<file path="src/rtl/router_pkg.sv">
// Shared router types and constants used by the
// output-side switch allocator.
package router_pkg;

    localparam int FLIT_SIZE         = 16;
    localparam int NUM_OF_PORTS      = 5;
    localparam int NUM_OF_PORTS_BITS = $clog2(NUM_OF_PORTS);
    localparam int BUF_DEPTH         = 4;

    typedef logic [FLIT_SIZE-1:0] FLIT_t;

    typedef enum logic [1:0] {
        IDLE    = 2'd0,
        ROUTING = 2'd1,
        ACTIVE  = 2'd2
    } GLOBAL_STATE_t;

endpackage

</file>
<file path="src/rtl/rr_arbiter.sv">
// Combinational round-robin arbiter: first request at or
// after the pointer wins, wrapping modulo NUM_INPUTS.
module rr_arbiter #(
    parameter int NUM_INPUTS = 5,
    parameter int IDX_W      = $clog2(NUM_INPUTS)
) (
    input  logic [NUM_INPUTS-1:0] req,
    input  logic [IDX_W-1:0]      ptr,
    input  logic                  enable,
    output logic [NUM_INPUTS-1:0] grant,
    output logic [IDX_W-1:0]      index
);

    logic found;
    int   j;

    always_comb begin
        grant = '0;
        index = '0;
        found = 1'b0;
        j     = 0;
        for (int i = 0; i < NUM_INPUTS; i++) begin
            j = (int'(ptr) + i) % NUM_INPUTS;
            if (enable && !found && req[j]) begin
                found    = 1'b1;
                grant[j] = 1'b1;
                index    = IDX_W'(j);
            end
        end
    end

endmodule

</file>
<file path="src/rtl/output_unit_allocator.sv">
// Output-port allocator: grants the port to one input at a time,
// forwards the owner's flits and tracks downstream credits.
module output_unit_allocator
    import router_pkg::*;
#(
    parameter int NUM_INPUTS = 5,
    parameter int FLIT_W     = router_pkg::FLIT_SIZE,
    parameter int BUF_DEPTH  = router_pkg::BUF_DEPTH
) (
    input  logic                         clk,
    input  logic                         reset,
    input  logic [NUM_INPUTS-1:0]        i_switch_req,
    output logic [NUM_INPUTS-1:0]        o_switch_ack,
    input  logic [NUM_INPUTS-1:0]        i_packet_done,
    input  logic [NUM_INPUTS*FLIT_W-1:0] i_flit,
    input  logic                         i_credit,
    output logic [FLIT_W-1:0]            o_flit,
    output logic                         o_flit_valid,
    output logic                         o_stall,
    output GLOBAL_STATE_t                o_state,
    output logic [$clog2(NUM_INPUTS)-1:0] o_owner
);

    localparam int OW = $clog2(NUM_INPUTS);
    localparam int CW = $clog2(BUF_DEPTH + 1);

    GLOBAL_STATE_t state_q, state_d;
    logic [OW-1:0] owner_q, owner_d;
    logic [OW-1:0] rr_ptr_q, rr_ptr_d;
    logic [CW-1:0] credits_q, credits_d;
    logic          pend_q, pend_d;

    logic [FLIT_W-1:0]     flits [NUM_INPUTS];
    logic [NUM_INPUTS-1:0] grant;
    logic [OW-1:0]         win;
    logic                  has_credit;
    logic                  owner_flit_v;
    logic                  arb_en;

    for (genvar g = 0; g < NUM_INPUTS; g++) begin : g_unpack
        assign flits[g] = i_flit[g*FLIT_W +: FLIT_W];
    end

    assign has_credit   = (credits_q != '0);
    assign owner_flit_v = flits[owner_q][FLIT_W-1];
    assign arb_en       = !reset && (state_q == IDLE) && has_credit;

    rr_arbiter #(
        .NUM_INPUTS (NUM_INPUTS),
        .IDX_W      (OW)
    ) u_arb (
        .req    (i_switch_req),
        .ptr    (rr_ptr_q),
        .enable (arb_en),
        .grant  (grant),
        .index  (win)
    );

    assign o_switch_ack = grant;
    assign o_state      = state_q;
    assign o_owner      = owner_q;

    always_comb begin
        state_d      = state_q;
        owner_d      = owner_q;
        rr_ptr_d     = rr_ptr_q;
        pend_d       = pend_q;
        o_flit       = '0;
        o_flit_valid = 1'b0;
        o_stall      = 1'b0;
        unique case (state_q)
            IDLE: begin
                if (grant != '0) begin
                    owner_d = win;
                    state_d = ACTIVE;
                end
            end
            ACTIVE: begin
                if (!reset) begin
                    o_flit       = flits[owner_q];
                    o_flit_valid = owner_flit_v && has_credit;
                    o_stall      = owner_flit_v && !has_credit;
                end
                // A stalled tail keeps the grant until it actually leaves.
                if ((i_packet_done[owner_q] || pend_q) && !o_stall) begin
                    state_d  = IDLE;
                    pend_d   = 1'b0;
                    rr_ptr_d = (owner_q == OW'(NUM_INPUTS - 1))
                             ? '0 : owner_q + OW'(1);
                end else if (i_packet_done[owner_q]) begin
                    pend_d = 1'b1;
                end
            end
            default: state_d = IDLE;
        endcase
    end

    always_comb begin
        credits_d = credits_q;
        if (i_credit && !o_flit_valid) begin
            if (credits_q != CW'(BUF_DEPTH))
                credits_d = credits_q + CW'(1);
        end else if (!i_credit && o_flit_valid) begin
            credits_d = credits_q - CW'(1);
        end
    end

    always_ff @(posedge clk) begin
        if (reset) begin
            state_q   <= IDLE;
            owner_q   <= '0;
            rr_ptr_q  <= '0;
            credits_q <= CW'(BUF_DEPTH);
            pend_q    <= 1'b0;
        end else begin
            state_q   <= state_d;
            owner_q   <= owner_d;
            rr_ptr_q  <= rr_ptr_d;
            credits_q <= credits_d;
            pend_q    <= pend_d;
        end
    end

    always_ff @(posedge clk) begin
        if (!reset && i_credit && !o_flit_valid)
            assert (credits_q != CW'(BUF_DEPTH))
            else $error("credit returned with counter already full");
    end

endmodule

</file>
<file path="config.mk">
export PLATFORM = asap7
export DESIGN_NAME = output_unit_allocator
export DESIGN_NICKNAME = d
export VERILOG_FILES = /design/src/rtl/router_pkg.sv /design/src/rtl/rr_arbiter.sv /design/src/rtl/output_unit_allocator.sv
export SDC_FILE = /design/constraint.sdc
export NUM_CORES = 1
export LEC_CHECK = 0
export ABC_AREA = 0
export CAP_MARGIN = 20
export CORE_AREA = 1 1 12.1 12.3
export CORNER = WC
export CTS_CLUSTER_DIAMETER = 40
export DETAILED_ROUTE_END_ITERATION = 12
export DIE_AREA = 0 0 13.1 13.3
export DONT_BUFFER_PORTS = 1
export PLACE_DENSITY = 0.55
export SLEW_MARGIN = 5
export SYNTH_ARGS = -nofsm -noshare
export SYNTH_HDL_FRONTEND = slang
export SYNTH_SLANG_ARGS = --single-unit
</file>
<file path="constraint.sdc">
# times in ps, capacitances in fF
create_clock -name clk -period 715 [get_ports clk]
set_clock_uncertainty 20 [all_clocks]
set_input_delay 0 -clock clk [delete_from_list [all_inputs] [get_ports clk]]
set_output_delay 0 -clock clk [all_outputs]
set_load 5 [all_outputs]
</file>
==> results.cfg, run 1 <==
[power_and_ir_drop]
seqPwrFrac = 0.118
cellPowerDensity_mw_per_mm2 = 7410
combinationalPowerShare = 0.841
internal_power_mw = 0.149
finalPower_mw = 0.289
p_sw_mw = 0.140
swShare = 0.483
clkPwrFrac = 0.040
ir_drop_mv = 2.68
leakage_nw = 457

[final_layout]
fill_cells = 619
syn_to_final_growth_pct = 4.98
nNetsFinal = 471
drive_above_1_share = 0.416
num_antenna_cells = 0

[logic_synthesis]
yosys-top-cells-area = AND2x2 11%, OA211x2 9.7%, DFFHQNx1 8.6%
synthCells = 381
ys.flop_type = DFFHQNx1
avgSynthCellArea_sq_um = 0.0977
synthArstFlopShare = 0
syn_nets = 474
synth.distinct_cells = 39
ys_seq_area_frac = 0.0862
netlist_area_sq_um = 37.2
yosys_warnings = 1
synth_top_area_share = 0.113
synth_seq_cells = 11
synth_top_area_cell = AND2x2

[worst_setup_path]
arrival_ps = 662
cp.required_ps = 695
critPathSlowestCell = DFFHQNx2
critPathKind = register to output port
critPathCaptureType = output port
crit_family = simple AND/OR/NAND/NOR gates
cp_slowest_stage_delay_ps = 132
crit_path_start_kind = register
rr_startpoint = rr_ptr_q[1]$_SDFFE_PP0P_
r2r_cells = 10
cp_num_buf_inv = 4
crit_fanout = 12
path_cells = BUFx2 > OR3x1 > INVx1 > AO21x1 > AO221x1 > AND3x1 > AND2x2 > AOI221x1 > INVx1 > BUFx2
regToRegSetupSlack_ps = 43
reg2reg_to = o_owner[0]$_SDFFE_PP0P_

[sta]
relSlewSlack = 0.226
hold_violations = 0
setup_tns_ps = 0
period_share = 0.954
setup_ws_ps = 32.5
period_needed_ps = 682
finalHoldWorstSlack_ps = 6.89
finalSetupViolCount = 0
rsz0062_at_grt = no
maxSlewViolCount = 0
timing.fmax_ghz = 1.47
worstMarginPinSlew_ps = 248

[drt]
vias_per_cell = 7.23
drtAntennaViolNets = 0
wl_per_cell_um = 2.04
vias = 3318
wl_um = 936
drtIter0Drc = 57
firstDrtPassIters = 3
drc_errors = 0

[run]
maxCapViolations = 0

[clock_tree]
cts.clk_slew.worst_paths_ps = 24
root_buffer = BUFx4
numCtsBuffers = 3
clockBufferDepth = 2
insertion_delay_ps = 69
tritoncts = done
cts_sinks = 11
htreeDepth = 1

[floorplan]
core-area_sq_um = 123
boundaryPins = 121
die-area_sq_um = 174
num_rows = 41
die_y_um = 13.3
initial_core_util = 0.304
die_width_um = 13.1

[placed_design]
dpl_worst_slack_ps = 39.8
dp_hpwl_um = 769
port_buffers = 0
place_congestion = 0.579

[global_routing]
grt_usage = 0.0623
grt_overflow_total = 0
grt_pass1_vias = 3108
grt_pass1_wl_um = 1450
grt_max_degree = 44

[outcome]
status = complete, no violations

[hold_path]
hp-class = input pin to register
hold_end = credits_q[0]$_SDFFE_PP0P_
worst_hold_startpoint = i_credit
hold_path_depth = 5
## sequential cells by signal (all words and copies together) (netlist names)
| signal | count |
|---|---|
| credits_q | 3 |
| o_owner | 3 |
| o_state | 1 |
| pend_q | 1 |
| rr_ptr_q | 3 |
## cells in the mapped netlist (2+ instances only)
cell,number
INVx2,3
AO21x1,32
XOR2x2,3
OR3x1,13
AO21x2,3
AND4x1,6
AO221x1,5
MAJx2,2
NOR3x1,2
AND5x1,2
NAND2x1,32
AOI21x1,5
BUFx3,4
NOR2x2,2
OR2x2,17
BUFx2,25
NOR2x1,13
DFFHQNx1,11
OA21x2,8
AND2x2,48
AO32x1,18
OA211x2,31
AOI211x1,2
AND3x1,13
AND2x4,3
AOI221x1,5
AOI22x1,3
INVx1,58
BUFx6f,2
## metrics by stage
stage,cell area [sq um],util,instances
after floorplan,37.2,-,381
after global placement,37.9,0.310,445
after detailed placement,37.9,0.310,445
after CTS,39.0,0.319,459
after global routing,39.1,0.319,459
final,39.1,0.319,459
## kinds of logic (layout without fill, tap and decap cells)
group | after synthesis | count (layout) | synth area share
other cells | 1 | 1 | 0.00118
fa+ha+maj | 2 | 2 | 0.00705
xor+xnor | 4 | 4 | 0.0172
flops | 11 | 11 | 0.0862
buf+inv | 93 | 89 | 0.146
simple gates | 153 | 153 | 0.378
compound gates | 117 | 117 | 0.364
## worst min-delay path: stages
cell and delay, ps:
BUFx2 24, AND2x2 28, OR3x1 24, AOI21x1 13
BUFx2 28
## power by group through the flow
stage | clock network, mW | registers, mW | logic (mW)
after global placement | 0 | 0.0344 | 0.239
after CTS | 0.0119 | 0.0341 | 0.244
after global routing | 0.0125 | 0.0349 | 0.256
after floorplan | 0 | 0.0293 | 0.234
final | 0.0117 | 0.0342 | 0.243
after detailed placement | 0 | 0.0345 | 0.240
## how the worst max path moves through the flow
stage / to / slack (ps) / cells past startpoint / from
2_1_floorplan: o_owner[0]$_SDFFE_PP0P_ / 119 / 10 / rr_ptr_q[2]$_SDFFE_PP0P_
3_3_place_gp: o_owner[0]$_SDFFE_PP0P_ / 55 / 10 / rr_ptr_q[1]$_SDFFE_PP0P_
3_5_place_dp: o_owner[2]$_SDFFE_PP0P_ / 40 / 10 / rr_ptr_q[1]$_SDFFE_PP0P_
4_1_cts: o_switch_ack[4] / 25 / 10 / rr_ptr_q[0]$_SDFFE_PP0P_
5_1_grt: o_switch_ack[4] / 4 / 10 / rr_ptr_q[0]$_SDFFE_PP0P_
6_report: o_switch_ack[4] / 33 / 10 / rr_ptr_q[0]$_SDFFE_PP0P_
## layout make-up
type	count	area, sq um	share of cell area
well taps	82	2.39	0.0612
repair buffers	24	1.76	0.0452
inverters	61	2.73	0.0698
tie cells	1	0.0437	0.00112
flip-flops and latches	11	3.24	0.0829
multi-input cells	276	28.5	0.730
clock buffers	4	0.379	0.00971
## timing repair
| action | 4_1_cts | 5_1_grt |
|---|---|---|
| hold buffers | 10 | 0 |
| endpoints found under the setup margin | 0 | 1 |
| setup buffers | 0 | 0 |
| hold endpoints to repair | 11 | 0 |
| resized for setup | 0 | 1 |
## cells in the final DEF (no fill, tap or decap), types with 2 or more instances in the layout
master / n
AND2x2: 48
AND2x4: 3
AND3x1: 13
AND4x1: 6
AND5x1: 2
AO21x1: 32
AO21x2: 3
AO221x1: 5
AO32x1: 18
AOI211x1: 2
AOI21x1: 5
AOI221x1: 5
AOI22x1: 3
BUFx2: 24
BUFx4: 3
DFFHQNx1: 9
DFFHQNx2: 2
INVx1: 57
INVx2: 4
MAJx2: 2
NAND2x1: 32
NOR2x1: 13
NOR2x2: 2
NOR3x1: 2
OA211x2: 31
OA21x2: 8
OR2x2: 17
OR3x1: 13
XOR2x2: 3
## per-layer routing
layer  track usage  vias to the layer above  wire length (um)
M3           0.115                      257               401
M7               0                        -                 0
M2           0.131                     1712               334
M4          0.0444                       45               152
M5          0.0182                        0                47
M1               -                     1304                 -
M6               0                        0                 0
Note: power is estimated with default switching activity, not from simulation.
==> run 2: changes to the inputs <==
--- a/config.mk
+++ b/config.mk
@@ -5,13 +5,13 @@
 export SDC_FILE = /design/constraint.sdc
 export NUM_CORES = 1
 export LEC_CHECK = 0
-export ABC_AREA = 0
+export ABC_AREA = 1
 export CAP_MARGIN = 20
-export CORE_AREA = 1 1 12.1 12.3
+export CORE_AREA = 1 1 11.9 12.1
 export CORNER = WC
 export CTS_CLUSTER_DIAMETER = 40
 export DETAILED_ROUTE_END_ITERATION = 12
-export DIE_AREA = 0 0 13.1 13.3
+export DIE_AREA = 0 0 12.9 13.1
 export DONT_BUFFER_PORTS = 1
 export PLACE_DENSITY = 0.55
 export SLEW_MARGIN = 5
==> run 2 against run 1 <==
  * Register-to-register slack got worse by 14 ps
  * First-iteration DRC count decreased by 53%
  * Worst setup slack worse by 3.2 ps
  * Non-clock buffer count up 5
  * Clock power hardly changed
  * Sequential power decreased by 7.3%
  * Routed wire length shrank 3.2%
  * Flip-flop and latch count unchanged
  * Design area decreased by 0.63%
  * Critical endpoint is now o_owner[2]$_SDFFE_PP0P_
  * Largest cell class unchanged
  * Highest routed layer unchanged
==> results.cfg, run 2 <==
[final_layout]
syn_to_final_growth_pct = 7.99
nNetsFinal = 438
utilization = 0.331
num_antenna_cells = 0
layout_commonest_cell = INVx1
drive_above_1_share = 0.285
final_cell_mix = 36 x INVx1, 34 x AO22x1, 32 x NAND2x1, 30 x BUFx2
fin_area_sq_um = 38.8
instances_no_fill = 424
fill_cells = 572

[placed_design]
dp_hpwl_um = 772
dpl_worst_slack_ps = 40.9
port_buffers = 0
place_congestion = 0.578
dpl_cell_area_sq_um = 37.6
dp_cells = 409

[drt]
detailroute.wirelength.m4_um = 108
drtAntennaViolNets = 0
firstDrtPassIters = 3
drc_errors = 0
vias_per_cell = 6.83
drtIter0Drc = 27
wl_m2_um = 338
wl_per_cell_um = 2.14
wl_um = 906
m3RoutedLength_um = 382
vias = 2896

[clock_tree]
clockBufferDepth = 2
numCtsBuffers = 3
cts.clk_slew.worst_paths_ps = 24
cts_sinks = 11
insertion_delay_ps = 68
htreeDepth = 1
root_buffer = BUFx4
tritoncts = done

[logic_synthesis]
syn_nets = 425
synth_top_area_cell = AO22x1
synth_top_area_share = 0.124
netlist_area_sq_um = 35.9
avgSynthCellArea_sq_um = 0.108
ys.flop_type = DFFHQNx1
synth_common_cells = 36 x INVx1, 34 x AO22x1, 32 x NAND2x1
synth.distinct_cells = 33
synthCells = 332
synth_seq_cells = 11
yosysMostFrequentCell = INVx1
yosys_warnings = 1
ys_seq_area_frac = 0.0892
synthArstFlopShare = 0
yosys-top-cells-area = AO22x1 12%, DFFHQNx1 8.9%, NAND2x1 7.8%

[worst_setup_path]
critPathKind = register to register
crit_start = rr_ptr_q[2]$_SDFFE_PP0P_
critPathCaptureType = register
cp.required_ps = 748
crit_path_start_kind = register
crit_fanout = 8
critPathSlowestCell = DFFHQNx1
regToRegSetupSlack_ps = 29
cp_common_cell = NAND2x1
cp_slowest_stage_delay_ps = 133
rr_startpoint = rr_ptr_q[2]$_SDFFE_PP0P_
arrival_ps = 718
r2r_cells = 17
path_cells = INVx2 > NAND2x1 > NAND2x1 > NOR2x1 > INVx1 > AOI21x1 > OAI21x1 > NAND2x1 > NOR2x2 > NAND2x2 > OAI21x1 > NOR2x1 > NAND2x2 > BUFx2 > INVx1 > AOI21x1 > BUFx2

[sta]
hold_violations = 0
relSlewSlack = 0.347
rsz0062_at_grt = no
finalHoldWorstSlack_ps = 3.16
maxSlewViolCount = 0
worstMarginPinSlew_ps = 209
period_needed_ps = 686
period_share = 0.959
setup_tns_ps = 0
setup_ws_ps = 29.4
finalSetupViolCount = 0
timing.fmax_ghz = 1.46

[floorplan]
die_y_um = 13.1
boundaryPins = 121
die_width_um = 12.9
num_rows = 40
core-area_sq_um = 117
initial_core_util = 0.307
die-area_sq_um = 169

[global_routing]
grt_usage = 0.0631
grt_pass1_vias = 2860
grt_overflow_total = 0
grt_pass1_wl_um = 1390
grt_max_degree = 22

[power_and_ir_drop]
cellPowerDensity_mw_per_mm2 = 7100
leakage_nw = 433
ir_drop_mv = 2.20
finalPower_mw = 0.276

[hold_path]
worst_hold_startpoint = i_credit
hold_path_depth = 5
hp-class = input pin to register

[run]
maxCapViolations = 0

[outcome]
status = complete, no violations
[run 2: path summary, 6_finish.rpt]
kind,endpoint
max,o_owner[2]$_SDFFE_PP0P_
min,credits_q[1]$_SDFFE_PP0P_
max reg2reg,o_owner[2]$_SDFFE_PP0P_
min reg2reg,credits_q[2]$_SDFFE_PP1P_
[run 2: area by class of cell]
type                       count  area [sq um]  area share
tap                           80          2.33      0.0601
multi-input combinational    257          28.8       0.742
timing repair buffer          29          2.11      0.0545
inverter                      42          1.92      0.0496
sequential                    11          3.24      0.0834
clock buffer                   4         0.379     0.00977
tie                            1        0.0437     0.00113
[run 2: what timing repair did]
| action | in CTS | in global routing |
|---|---|---|
| gates resized for setup | 0 | 2 |
| setup endpoints to repair | 0 | 4 |
| hold buffers | 8 | 0 |
| setup buffers | 0 | 3 |
| hold endpoints to repair | 10 | 0 |
[run 2: routing by layer]
metal  GRT usage  share of wire  up-vias
M4        0.0353           0.12       68
M7             0              0        -
M3         0.118           0.42      196
M2         0.137           0.37     1462
M1             -              -     1170
M6             0              0        0
M5        0.0201          0.085        0
[run 2: kinds of logic after synthesis]
| family | Yosys count | share of synthesized area |
|---|---|---|
| AOI/OAI and AO/OA | 130 | 0.418 |
| and+or+nand+nor | 122 | 0.360 |
| buffers and inverters | 63 | 0.109 |
| DFF | 11 | 0.0892 |
| xor gates and xnor gates | 5 | 0.0223 |
| other | 1 | 0.00122 |
[run 2: power by group]
group | internal [mW] | switching (mW)
Clock | 0.00694 | 0.00495
Sequential | 0.0243 | 0.00729
Combinational | 0.0883 | 0.143
Total | 0.120 | 0.156
[run 2: worst max-delay path, delay by kind of cell (launching register included)]
family,cells,cell delay [ps]
DFF,1,133
AOI/OAI and AO/OA,4,95
and+or+nand+nor,8,257
buffers and inverters,5,161
